## src/rtl/e_uart_pkg.sv

```systemverilog
`default_nettype none
// ------------------------------------------------------------------
// e_uart_pkg: state encoding and ASCII/frame constants for the e-digit UART
// Revision: 1.0
// ------------------------------------------------------------------
package e_uart_pkg;

  typedef enum logic [1:0] {
    IDLE  = 2'd0,
    START = 2'd1,
    DATA  = 2'd2,
    STOP  = 2'd3
  } uart_state_t;

  localparam logic [7:0] ASCII_ZERO  = 8'h30;
  localparam logic [7:0] ASCII_POINT = 8'h2E;
  localparam int         FRAME_BITS  = 10;

endpackage
`default_nettype wire

```

## src/rtl/e_digit_fifo.sv

```systemverilog
`default_nettype none
// ------------------------------------------------------------------
// e_digit_fifo: small power-of-two FIFO of 4-bit BCD digits, no bypass
// Revision: 1.0
// ------------------------------------------------------------------
module e_digit_fifo #(
  parameter int FIFO_DEPTH = 8
) (
  input  logic       clk,
  input  logic       reset,
  input  logic       push,
  input  logic [3:0] wdata,
  input  logic       pop,
  output logic [3:0] rdata,
  output logic       full,
  output logic       empty
);

  localparam int AW = $clog2(FIFO_DEPTH);

  logic [3:0]    mem [FIFO_DEPTH];
  logic [AW-1:0] wptr;
  logic [AW-1:0] rptr;
  logic [AW:0]   occ;
  logic          do_push;
  logic          do_pop;

  assign do_push = push && !full;
  assign do_pop  = pop && !empty;
  assign full    = (occ == (AW+1)'(FIFO_DEPTH));
  assign empty   = (occ == '0);
  assign rdata   = mem[rptr];

  always_ff @(posedge clk) begin
    if (do_push) begin
      mem[wptr] <= wdata;
    end
  end

  // Pointers are exactly AW bits wide, so they wrap modulo FIFO_DEPTH.
  always_ff @(posedge clk) begin
    if (reset) begin
      wptr <= '0;
      rptr <= '0;
      occ  <= '0;
    end else begin
      if (do_push) begin
        wptr <= wptr + AW'(1);
      end
      if (do_pop) begin
        rptr <= rptr + AW'(1);
      end
      case ({do_push, do_pop})
        2'b10:   occ <= occ + (AW+1)'(1);
        2'b01:   occ <= occ - (AW+1)'(1);
        default: occ <= occ;
      endcase
    end
  end

endmodule
`default_nettype wire

```

## src/rtl/e_digit_uart_tx.sv

```systemverilog
`default_nettype none
// ------------------------------------------------------------------
// e_digit_uart_tx: BCD digit stream to ASCII characters on a UART 8N1 line
// Revision: 1.0
// ------------------------------------------------------------------
module e_digit_uart_tx
  import e_uart_pkg::*;
#(
  parameter int CLKS_PER_BIT = 87,
  parameter int FIFO_DEPTH   = 8,
  parameter int INSERT_POINT = 1
) (
  input  logic        clk,
  input  logic        reset,
  input  logic [3:0]  io_digit,
  input  logic        io_valid,
  output logic        io_ready,
  output logic        io_tx,
  output logic        io_busy,
  output logic [15:0] io_count,
  output logic        io_err
);

  localparam int             CW        = $clog2(CLKS_PER_BIT);
  localparam logic [CW-1:0]  BAUD_LAST = CW'(CLKS_PER_BIT - 1);
  localparam int             DATA_BITS = FRAME_BITS - 2;
  localparam logic [2:0]     BIT_LAST  = 3'(DATA_BITS - 1);

  uart_state_t   state, state_d;
  logic [CW-1:0] baud, baud_d;
  logic [2:0]    bit_idx, bit_d;
  logic [7:0]    shreg, shreg_d;
  logic          tx_q, tx_d;
  logic          point_pending;
  logic          point_armed;
  logic [15:0]   count;
  logic          err;

  logic          xfer;
  logic          push_ok;
  logic          fifo_pop;
  logic          fifo_full;
  logic          fifo_empty;
  logic [3:0]    fifo_rdata;
  logic          baud_last;
  logic          count_inc;
  logic          arm_set;
  logic          point_clr;

  assign io_ready = !fifo_full;
  assign xfer     = io_valid && io_ready;
  assign push_ok  = xfer && (io_digit <= 4'd9);

  e_digit_fifo #(
    .FIFO_DEPTH (FIFO_DEPTH)
  ) u_fifo (
    .clk   (clk),
    .reset (reset),
    .push  (push_ok),
    .wdata (io_digit),
    .pop   (fifo_pop),
    .rdata (fifo_rdata),
    .full  (fifo_full),
    .empty (fifo_empty)
  );

  assign baud_last = (baud == BAUD_LAST);

  // tx_d is derived from the current state, so the line lags the FSM by one cycle.
  always_comb begin
    state_d   = state;
    baud_d    = baud + CW'(1);
    bit_d     = bit_idx;
    shreg_d   = shreg;
    tx_d      = 1'b1;
    fifo_pop  = 1'b0;
    count_inc = 1'b0;
    arm_set   = 1'b0;
    point_clr = 1'b0;
    case (state)
      IDLE: begin
        baud_d = '0;
        if (point_armed) begin
          shreg_d   = ASCII_POINT;
          point_clr = 1'b1;
          state_d   = START;
        end else if (!fifo_empty) begin
          fifo_pop = 1'b1;
          shreg_d  = ASCII_ZERO + {4'd0, fifo_rdata};
          state_d  = START;
        end
      end
      START: begin
        tx_d = 1'b0;
        if (baud_last) begin
          baud_d  = '0;
          bit_d   = 3'd0;
          state_d = DATA;
        end
      end
      DATA: begin
        tx_d = shreg[0];
        if (baud_last) begin
          baud_d  = '0;
          shreg_d = {1'b0, shreg[7:1]};
          if (bit_idx == BIT_LAST) begin
            state_d = STOP;
          end else begin
            bit_d = bit_idx + 3'd1;
          end
        end
      end
      STOP: begin
        tx_d = 1'b1;
        if (baud_last) begin
          baud_d    = '0;
          count_inc = 1'b1;
          arm_set   = point_pending;
          state_d   = IDLE;
        end
      end
      default: begin
        state_d = IDLE;
      end
    endcase
  end

  always_ff @(posedge clk) begin
    if (reset) begin
      state         <= IDLE;
      baud          <= '0;
      bit_idx       <= 3'd0;
      shreg         <= 8'd0;
      tx_q          <= 1'b1;
      point_pending <= (INSERT_POINT != 0);
      point_armed   <= 1'b0;
      count         <= 16'd0;
      err           <= 1'b0;
    end else begin
      state   <= state_d;
      baud    <= baud_d;
      bit_idx <= bit_d;
      shreg   <= shreg_d;
      tx_q    <= tx_d;
      if (count_inc) begin
        count <= count + 16'd1;
      end
      if (point_clr) begin
        point_pending <= 1'b0;
        point_armed   <= 1'b0;
      end else if (arm_set) begin
        point_armed <= 1'b1;
      end
      if (xfer && (io_digit > 4'd9)) begin
        err <= 1'b1;
      end
    end
  end

  assign io_tx    = tx_q;
  assign io_busy  = (state != IDLE) || !fifo_empty;
  assign io_count = count;
  assign io_err   = err;

endmodule
`default_nettype wire

```

## config.mk

```make
export PLATFORM = asap7
export DESIGN_NAME = e_digit_uart_tx
export DESIGN_NICKNAME = d
export VERILOG_FILES = /design/src/rtl/e_uart_pkg.sv /design/src/rtl/e_digit_fifo.sv /design/src/rtl/e_digit_uart_tx.sv
export SDC_FILE = /design/constraint.sdc
export NUM_CORES = 1
export LEC_CHECK = 0
export ABC_AREA = 1
export BUFFER_PORTS_ARGS = -buffer_cell BUFx2_ASAP7_75t_R
export CAP_MARGIN = 0
export CORE_MARGIN = 2.5
export CORE_UTILIZATION = 40
export CORNER = BC
export DETAILED_ROUTE_END_ITERATION = 6
export MAX_ROUTING_LAYER = M5
export SLEW_MARGIN = 40
export SYNTH_ARGS = -nofsm -noshare
export SYNTH_HDL_FRONTEND = slang
export SYNTH_HIERARCHICAL = 1
export SYNTH_MINIMUM_KEEP_SIZE = 0
export SYNTH_SLANG_ARGS = --single-unit
```

## constraint.sdc

```tcl
# times in ps, capacitances in fF
create_clock -name clk -period 300 [get_ports clk]
set_clock_uncertainty 5 [all_clocks]
set_input_delay 45 -clock clk [delete_from_list [all_inputs] [get_ports clk]]
set_output_delay 45 -clock clk [all_outputs]
set_load 10 [all_outputs]
```

* Word level (Yosys, flattened, before mapping)
Memory sizes are Yosys's and may differ from the RTL's. A register that Yosys moved wholly into a read port is not among the register bits. Cells that the tools add are included.
Operators by class: $add $sub $neg 8, magnitude comparators 2, eq/ne operators 14, multiplexer cells 32, reduce and logical (&&, ||, !) cells 19
Operator list (number):
- $mux 8 | 3
- $add 16x1->16 const B | 1
- $pmux 8 s2 | 1
- $mux 3 | 5
- $pmux 7 s2 | 1
- $mux 2 | 6
- $mux 1 | 11
- $ne 2x2->1 const B | 5
- $add 3x1->3 const B | 3
- $pmux 2 s4 | 1
- $pmux 4 s2 | 1
- $reduce_bool 2->1 | 4
- $add 6x4->7 const A | 1
- $add 7x1->7 const B | 1
- $eq 7x7->1 const B | 1
- $mux 7 | 1
- $eq 2x2->1 const B | 3
- $pmux 3 s2 | 1
- $logic_and 1x1->1 | 5
- $reduce_and 5->1 | 1
- $add 4x1->4 const B | 1
- $eq 2x1->1 const B | 2
- $eq 4x4->1 const B | 1
- $gt 4x4->1 const B | 1
- 13 further kinds | 14
Word-level totals: bits in registers 50, bits in writable memories 32, input bits 7, memories 1
Memories:
- u_fifo.mem | words 8, bits a word 4, rd ports 1, clocked after memory_dff 1, wr ports 1, line e_digit_fifo.sv:21 | logic [3:0] mem [FIFO_DEPTH];

* Logic depth before layout (Yosys ltp)
Gate-level depths: netlist of run 1.
depth after elaboration 7, mapped depth 14

* By module
Netlist of run 1, hierarchy kept.
Modules (own cells, without submodules):
- e_digit_uart_tx | times used 1, cells each 295, area an instance 35.473 µm²
- e_digit_fifo | times used 1, cells each 235, area an instance 30.633 µm²

* Least setup slack after synthesis of run 1
Ideal clock, no wire load.
path type reg-to-reg, start reg u_fifo.occ[3], end reg u_fifo.occ[2], data arrival time 264.1 ps, required time 279.7 ps, setup slack 15.6 ps, cell stages (with the launch flop) 15, path buffers 0, period minus slack after synthesis 284.4 ps, cells stage by stage DFFHQNx1 INVx3 NAND2x2 NOR2x1 INVx1 AND3x1 INVx1 AOI21x1 NOR2x1 FAx1 INVx1 OAI21x1 NAND2x1 AND2x2 NOR2x1
Between the ends: longest elaborated chain between the ends 7, elaborated cells on any way between the ends 15
Ends and longest elaborated chain:
- start: declaration | line e_digit_fifo.sv:24 | logic [AW:0] occ;
- start signal: assignment | line e_digit_fifo.sv:54 | 2'b10: occ <= occ + (AW+1)'(1);
- start signal: assignment | line e_digit_fifo.sv:55 | 2'b01: occ <= occ - (AW+1)'(1);
- $eq 4x4->1 * | line e_digit_fifo.sv:30 | assign full = (occ == (AW+1)'(FIFO_DEPTH));
- net fifo_full | line e_digit_uart_tx.sv:42 | logic fifo_full;
- $logic_not 1->1 * | line e_digit_uart_tx.sv:50 | assign io_ready = !fifo_full;
- net io_ready | line e_digit_uart_tx.sv:17 | output logic io_ready,
- $logic_and 1x1->1 * | line e_digit_uart_tx.sv:51 | assign xfer = io_valid && io_ready;
- $logic_and 1x1->1 * | line e_digit_uart_tx.sv:52 | assign push_ok = xfer && (io_digit <= 4'd9);
- net push_ok | line e_digit_uart_tx.sv:40 | logic push_ok;
- $logic_and 1x1->1 * | line e_digit_fifo.sv:28 | assign do_push = push && !full;
- $eq 2x1->1 or $eq 2x2->1 (tied branches) | line e_digit_fifo.sv:53 | case ({do_push, do_pop})
- $pmux 4 s2 or $reduce_bool 2->1 (tied branches)
The timed path passes the listed nets; every way through them passes the cells marked *. A chain may end at the register's enable or synchronous reset.

* Worst setup path in the final report of run 1
start reg u_fifo.occ[2], end reg u_fifo.occ[2]
Between the ends: longest elaborated chain between the ends 7, elaborated cells on any way between the ends 17
Ends and longest elaborated chain:
- $logic_not 4->1 * | line e_digit_fifo.sv:31 | assign empty = (occ == '0);
- net fifo_empty | line e_digit_uart_tx.sv:43 | logic fifo_empty;
- $mux 1 * | line e_digit_uart_tx.sv:87 | end else if (!fifo_empty) begin
- $mux 1 * | line e_digit_uart_tx.sv:83 | if (point_armed) begin
- $mux 1 * | line e_digit_uart_tx.sv:80 | case (state)
- net fifo_pop | line e_digit_uart_tx.sv:41 | logic fifo_pop;
- $logic_and 1x1->1 * | line e_digit_fifo.sv:29 | assign do_pop = pop && !empty;
- $eq 2x1->1 or $eq 2x2->1 (tied branches) | line e_digit_fifo.sv:53
- $pmux 4 s2 or $reduce_bool 2->1 (tied branches)
Marked as above.

==> results of run 1 <==
-- final cells by class --
| cell class | instances | share of cell area |
|---|---|---|
| Multi-Input combinational cell | 372 | 0.526 |
| Sequential cell | 83 | 0.337 |
| Inverter | 63 | 0.0399 |
| Tap cell | 92 | 0.0373 |
| Timing Repair Buffer | 30 | 0.0312 |
| Clock buffer | 15 | 0.0280 |
| Clock inverter | 1 | 0.00142 |
-- stage by stage --
stage | setup slack [ps] | utilization
after floorplan | 15.6 | -
after global placement | 34.0 | 0.439
after detailed placement | 28.0 | 0.439
after CTS | 32.3 | 0.452
after global routing | 22.8 | 0.452
final | 32.9 | 0.452
-- cells in the final DEF (no fill, tap or decap), drive strengths merged --
cell    instances
NAND2         108
OR2             1
NOR3            4
XOR2            2
AOI21          31
AO21           59
BUF            45
OAI21          22
OR4             1
NOR2           71
AND3           18
INV            64
AND2           14
NAND3           5
FA              1
DFFHQN         83
OA21           34
OAI22           1
-- where the power goes --
group | total [mW] | switching (mW) | internal (mW) | leakage [nW]
logic | 0.658 | 0.380 | 0.278 | 29.7
clock network | 0.320 | 0.151 | 0.169 | 1.76
registers | 0.590 | 0.0586 | 0.531 | 12.6
total | 1.57 | 0.590 | 0.978 | 44.0
-- worst reg2reg max path, stage delays in order, from the launching register on --
cell      delay [ps]
DFFHQNx1          59
NAND2x1           25
NOR2x1            19
INVx1              9
AND3x1            23
OAI21x1           24
NOR2x1            17
FAx1              21
INVx1             14
OAI21x1           10
NAND2x1           15
OAI21x1           10
NOR2x1            10
-- logic make-up (layout without fill, tap and decap cells) --
kind of cell,after synthesis,count (layout),share of synthesized area
compound gates,147,147,0.226
xor+xnor,2,2,0.00485
fa+ha+maj,1,1,0.00309
buf+inv,75,109,0.0620
flops,83,83,0.366
simple gates,222,222,0.338
-- state kept, by name, summed over array words and instances (netlist names), named ones only --
register,flops
io_err,1
u_fifo/wptr,3
point_pending,1
u_fifo/occ,4
u_fifo/mem,32
io_count,16
bit_idx,3
shreg,6
baud,7
state,2
io_tx,1
u_fifo/rptr,3
point_armed,1
-- path summary, 6_finish.rpt --
kind	startpoint	endpoint	cells past startpoint
hold reg to reg	u_fifo/rptr[2]	register	1
setup / recovery	u_fifo/occ[2]	u_fifo/occ[2]	12
setup reg to reg	u_fifo/occ[2]	u_fifo/occ[2]	12
hold / removal	io_digit[0]	u_fifo/mem[5][0]	2
-- layer usage --
metal  track usage  share of wire
M7               -              0
M6               -              0
M5          0.0133          0.023
M4          0.0126          0.044
M3          0.0872           0.49
M2          0.0970           0.44
==> flow_summary.json, run 1 <==
{
  "syn_inst": 530,
  "track_usage": 0.0565,
  "dr_total_vias": 3999,
  "num_rows": 46,
  "worstPathMaxFanout": 6,
  "grt_max_degree": 21,
  "synth.most_common_cell": "NAND2x1",
  "rsz0062_at_grt": "false",
  "layout-drive-gt1-share": 0.236,
  "relSlewSlack": 0.693,
  "multi_input_area_um2": 37.8,
  "cts_tree": "built",
  "wl_m3_um": 539,
  "ys_ff_latch": 83,
  "leakage_nw": 44.0,
  "nNetsFinal": 567,
  "clk_latency_ps": 48,
  "drc_errors": 0,
  "antennaDiodeCount": 0,
  "worstMarginPinSlew_ps": 98.4,
  "start_kind": "register",
  "fin_crit_sh": 0.890,
  "syn_area_um2": 66.1,
  "cap_violations": 0,
  "setup_viol": 0,
  "path_class": "reg -> reg",
  "start_util": 0.416,
  "finalHoldViolations": 0,
  "yosysWarnings": 33,
  "syn_nets": 538,
  "core_um2": 159,
  "peakVddDrop_mv": 4.19,
  "hp-class": "in -> reg",
  "ys.flop_type": "DFFHQNx1",
  "synthTopCellsByArea": "DFFHQNx1 (37%), NAND2x1 (13%), AO21x1 (7.8%)",
  "hold_buffers": 0,
  "clock-sinks": 83,
  "ctsResizeCount": 0,
  "cts_root_buf": "BUFx4",
  "finalInstanceArea_um2": 71.9,
  "instances_no_fill": 656,
  "cellPowerDensity_nw_per_um2": 21800,
  "timing.hold.ws_ps": 13.2,
  "cts_buffer_depth": 2,
  "dieArea_um2": 319,
  "crit_buf_inv": 2,
  "synth_top_cell_area_share": 0.366,
  "cp-end-kind": "register",
  "fmax_mhz": 3740,
  "cp_slowest_cell": "DFFHQNx1",
  "maxSlewViolCount": 0,
  "hpwlAfterDp_um": 824,
  "ioPinCount": 27,
  "die_height_um": 17.9,
  "setup_tns_ps": 0,
  "overflow": 0,
  "worstPathRequired_ps": 337,
  "seqCellArea_um2": 24.2,
  "wirelength_mm": 1.09,
  "reg2reg_slack_ps": 33,
  "m4_length_um": 48,
  "yosysUniqueCellTypes": 28,
  "yosysSeqAreaShare": 0.366,
  "synthTopCellsByCount": "NAND2x1 (95), DFFHQNx1 (83), AO21x1 (59)",
  "p_total_mw": 1.57,
  "grt_pass1_wl_mm": 1.83,
  "synthToLayoutAreaGrowth_pct": 8.80,
  "synth_area_leader_cell": "DFFHQNx1",
  "wl_m2_um": 478,
  "arrival_ps": 304,
  "dp.cells": 640,
  "clk_pin_slew_ps": 20,
  "period_needed_ps": 267,
  "outcome": "finished clean",
  "path_cells": "NAND2x1, NOR2x1, INVx1, AND3x1, OAI21x1, NOR2x1, FAx1, INVx1, OAI21x1, NAND2x1, OAI21x1, NOR2x1",
  "gp_congestion": 0.546,
  "cts_buffers": 9,
  "slowest_delay_ps": 59,
  "cts_setup_buffers": 0,
  "die_w_um": 17.9,
  "port_buffers": 26,
  "dr.first_iter.drc_count": 61,
  "placed_cell_area_um2": 69.8,
  "cp_top_family": "simple AND/OR/NAND/NOR gates",
  "grt_pass1_vias": 3927,
  "final.fill_count": 834,
  "firstDrtPassIters": 4,
  "synthArstFlopShare": 0,
  "ant_nets": 0,
  "avgSynthCellArea_um2": 0.125,
  "cts.htree.levels": 3,
  "routedWlPerCell_um": 1.66,
  "routed_via_density": 6.10
}
Power figures use the tool's default switching activity.
==> inputs of run 2 (changes only) <==
- CORE_UTILIZATION: 40 -> 35
==> flow_summary.json, run 2 (same netlist as run 1, synthesis figures left out) <==
{
  "dr.first_iter.drc_count": 52,
  "m4_usage": 0.0124,
  "dp.cells": 648,
  "cts_tree": "built",
  "rsz0062_at_grt": "false",
  "die_w_um": 18.7,
  "cp-end-kind": "register",
  "ant_nets": 0,
  "final.fill_count": 881,
  "clock-sinks": 83,
  "drc_errors": 0,
  "routed_via_density": 6.12,
  "ioPinCount": 27,
  "grt_pass1_wl_mm": 1.82,
  "firstDrtPassIters": 3,
  "dieArea_um2": 351,
  "p_comb_frac": 0.434,
  "pwr-share-clk": 0.176,
  "gr-usage-m3": 0.0777,
  "track_usage": 0.0515,
  "final_core_util": 0.389,
  "largest_reg_flops": 32,
  "power.internal_mw": 0.926,
  "start_kind": "register",
  "leakage_nw": 43.6,
  "overflow": 0,
  "setup_tns_ps": 0,
  "hpwlAfterDp_um": 834,
  "cts_buffers": 9,
  "regMostFlops": "u_fifo/mem",
  "crit_buf_inv": 2,
  "antennaDiodeCount": 0,
  "routedWlPerCell_um": 1.63,
  "gp_congestion": 0.551,
  "cellPowerDensity_nw_per_um2": 21100,
  "die_height_um": 18.7,
  "cts_setup_buffers": 0,
  "clk_pin_slew_ps": 19,
  "dr_total_vias": 4066,
  "core_um2": 184,
  "grt_max_degree": 21,
  "start_util": 0.358,
  "hold_buffers": 0,
  "outcome": "finished clean",
  "worstPathRequired_ps": 336,
  "cts.htree.levels": 3,
  "cts_buffer_depth": 2,
  "arrival_ps": 304,
  "maxSlewViolCount": 0,
  "wirelength_mm": 1.08,
  "num_rows": 50,
  "path_class": "reg -> reg",
  "cap_violations": 0,
  "synthToLayoutAreaGrowth_pct": 8.47,
  "layout_common_cells": "NAND2x1 (95), DFFHQNx1 (83), AO21x1 (59)",
  "nNetsFinal": 567,
  "worstMarginPinSlew_ps": 97.2,
  "cts_root_buf": "BUFx4",
  "port_buffers": 26,
  "worstPathMaxFanout": 6,
  "cp_top_family": "simple AND/OR/NAND/NOR gates",
  "power_frac_seq": 0.390,
  "use_m2": 0.0901,
  "fmax_mhz": 3740,
  "hp-class": "in -> reg",
  "peakVddDrop_mv": 5.41,
  "relSlewSlack": 0.696,
  "finalHoldViolations": 0,
  "final_common_cell": "NAND2x1",
  "switching_share": 0.388,
  "ctsResizeCount": 0,
  "top_usage_layer": "M2",
  "slowest_delay_ps": 58,
  "path_cells": "NAND2x1, NOR2x1, INVx1, AND3x1, OAI21x1, NOR2x1, FAx1, INVx1, OAI21x1, NAND2x1, OAI21x1, NOR2x1",
  "layout-drive-gt1-share": 0.236,
  "instances_no_fill": 664,
  "period_needed_ps": 268,
  "p_total_mw": 1.51,
  "p_sw_mw": 0.587,
  "setup_viol": 0,
  "cp_slowest_cell": "DFFHQNx1",
  "grt_pass1_vias": 3875,
  "fin_crit_sh": 0.892,
  "clk_latency_ps": 48
}
==> run 2: stage by stage <==
stage,hold slack (ps),setup WS [ps],area (µm²)
after global routing,11.4,22.8,71.7
after detailed placement,36.4,28.8,70.0
after CTS,12.2,33.0,71.7
final,14.2,32.3,71.7
after global placement,35.6,34.5,70.0
after floorplan,34.4,15.6,66.1
==> run 2: path summary, 6_finish.rpt <==
path                  startpoint               end  slack, ps  cells past startpoint
setup / recovery   u_fifo/occ[2]     u_fifo/occ[2]         32                     12
setup reg to reg   u_fifo/occ[2]     u_fifo/occ[2]         32                     12
hold reg to reg   u_fifo/rptr[2]          register         33                      1
hold / removal       io_digit[2]  u_fifo/mem[5][2]         14                      2
==> run 2: per-layer routing <==
metal	wire length (µm)	share of wire
M7	0	0
M6	0	0
M5	27	0.025
M4	49	0.045
M3	520	0.48
M2	485	0.45
==> run 2: area by class of cell <==
class	count	area (µm²)	share of cell area
flip-flops and latches	83	24.2	0.338
well taps	100	2.92	0.0407
clock buffers	13	1.41	0.0197
multi-input cells	372	37.8	0.527
inverters	63	2.87	0.0401
repair buffers	30	2.25	0.0313
clock inverters	3	0.248	0.00346
==> run 2: power by group through the flow <==
stage               clock [mW]  sequential, mW  combinational, mW
finish                   0.267           0.589              0.657
global route             0.284           0.593              0.690
CTS                      0.272           0.590              0.662
detailed placement           0           0.607              0.659
global placement             0           0.607              0.657
floorplan                    0           0.596              0.623
==> inputs of run 3 (changes only) <==
- clock period: 300 -> 340 ps (I/O delays scaled with it)
==> flow_summary.json, run 3 (same netlist as run 1, synthesis figures left out) <==
{
  "fmax_mhz": 3730,
  "largest_reg_flops": 32,
  "die_w_um": 18.7,
  "reg2reg_depth": 12,
  "clk_latency_ps": 48,
  "start_kind": "register",
  "overflow": 0,
  "rr_startpoint": "u_fifo/occ[2]",
  "clock-sinks": 83,
  "cts_buffers": 9,
  "cts_tree": "built",
  "fin_crit_sh": 0.788,
  "port_buffers": 26,
  "ant_nets": 0,
  "switching_share": 0.375,
  "setup_viol": 0,
  "track_usage": 0.0532,
  "dr.first_iter.drc_count": 63,
  "die_height_um": 18.7,
  "worstPathRequired_ps": 376,
  "layout_common_cells": "NAND2x1 (95), DFFHQNx1 (83), AO21x1 (59)",
  "ioPinCount": 27,
  "power.internal_mw": 0.865,
  "peakVddDrop_mv": 5.31,
  "clk_pin_slew_ps": 19,
  "reg2reg_slack_ps": 72,
  "hp-class": "in -> reg",
  "hpwlAfterDp_um": 845,
  "grt_pass1_vias": 4014,
  "final_common_cell": "NAND2x1",
  "hold_buffers": 0,
  "worstPathMaxFanout": 6,
  "p_comb_frac": 0.416,
  "dr_total_vias": 4110,
  "leakage_nw": 43.8,
  "holdPathStages": 2,
  "drc_errors": 0,
  "regMostFlops": "u_fifo/mem",
  "core_um2": 184,
  "rsz0062_at_grt": "false",
  "wirelength_mm": 1.12,
  "routedWlPerCell_um": 1.69,
  "cts_root_buf": "BUFx4",
  "setup_tns_ps": 0,
  "period_needed_ps": 268,
  "relSlewSlack": 0.563,
  "num_rows": 50,
  "finalHoldViolations": 0,
  "grt_max_degree": 21,
  "p_sw_mw": 0.519,
  "dieArea_um2": 351,
  "min_from": "io_digit[2]",
  "holdPathEnd": "u_fifo/mem[0][2]",
  "cellPowerDensity_nw_per_um2": 19300,
  "synthToLayoutAreaGrowth_pct": 8.71,
  "power_frac_seq": 0.380,
  "maxSlewViolCount": 0,
  "cts_buffer_depth": 2,
  "worstMarginPinSlew_ps": 140,
  "gp_congestion": 0.564,
  "r2r-end": "u_fifo/occ[2]",
  "placed_cell_area_um2": 69.8,
  "firstDrtPassIters": 2,
  "cts_setup_buffers": 0,
  "arrival_ps": 304,
  "ctsResizeCount": 0,
  "pwr-share-clk": 0.204,
  "cts.htree.levels": 3,
  "cap_violations": 0,
  "start_util": 0.358,
  "layout-drive-gt1-share": 0.230,
  "final_core_util": 0.390,
  "grt_pass1_wl_mm": 1.88,
  "routed_via_density": 6.23,
  "cp-end-kind": "register",
  "path_class": "reg -> reg",
  "nNetsFinal": 564,
  "timing.hold.ws_ps": 20.5,
  "finalInstanceArea_um2": 71.9,
  "antennaDiodeCount": 0,
  "outcome": "finished clean"
}
## run 3: through the flow
| stage | std cells | power, mW | worst slack, ps |
|---|---|---|---|
| global placement | 645 | 1.11 | 72.5 |
| CTS | 660 | 1.39 | 73.0 |
| floorplan | 530 | 1.08 | 55.6 |
| finish | 660 | 1.38 | 72.2 |
| detailed placement | 645 | 1.12 | 68.6 |
| global route | 660 | 1.43 | 62.1 |
## run 3: power groups by stage
stage | Clock [mW] | Sequential, mW | Combinational (mW)
floorplan | 0 | 0.526 | 0.550
global placement | 0 | 0.539 | 0.576
global route | 0.299 | 0.528 | 0.604
detailed placement | 0 | 0.540 | 0.579
finish | 0.283 | 0.525 | 0.576
CTS | 0.288 | 0.525 | 0.580
## run 3: how the worst max path moves through the flow
stage,from,end,slack [ps]
3_5_place_dp,io_digit[2],u_fifo/occ[2],69
3_3_place_gp,io_digit[2],u_fifo/occ[2],72
4_1_cts,u_fifo/occ[2],u_fifo/occ[2],73
6_report,u_fifo/occ[2],u_fifo/occ[2],72
2_1_floorplan,u_fifo/occ[3],u_fifo/occ[2],56
5_1_grt,u_fifo/occ[2],u_fifo/occ[2],62
## run 3: worst max-delay path, stage by stage, from the launching register on
cell and delay (ps):
DFFHQNx1 58, NAND2x1 25, NOR2x1 19, INVx1 10, AND3x1 23, OAI21x1 24, NOR2x1 16, FAx1 22
INVx1 14, OAI21x1 10, NAND2x1 15, OAI21x1 9, NOR2x1 9
## run 3: layout make-up
cell class | count | area, µm²
clock buffer | 13 | 1.94
clock inverter | 2 | 0.146
tap | 100 | 2.92
sequential | 83 | 24.2
multi-input combinational | 372 | 37.8
inverter | 63 | 2.87
fill | 914 | 113
timing repair buffer | 27 | 1.98
## run 3: metal layers
metal  wire length (µm)  GRT usage  vias up
M1                    -          -     1744
M2                  492     0.0894     2251
M3                  549     0.0834       91
M4                   52     0.0151       24
M5                   20    0.00982        0
M6                    0          -        0
M7                    0          -        -
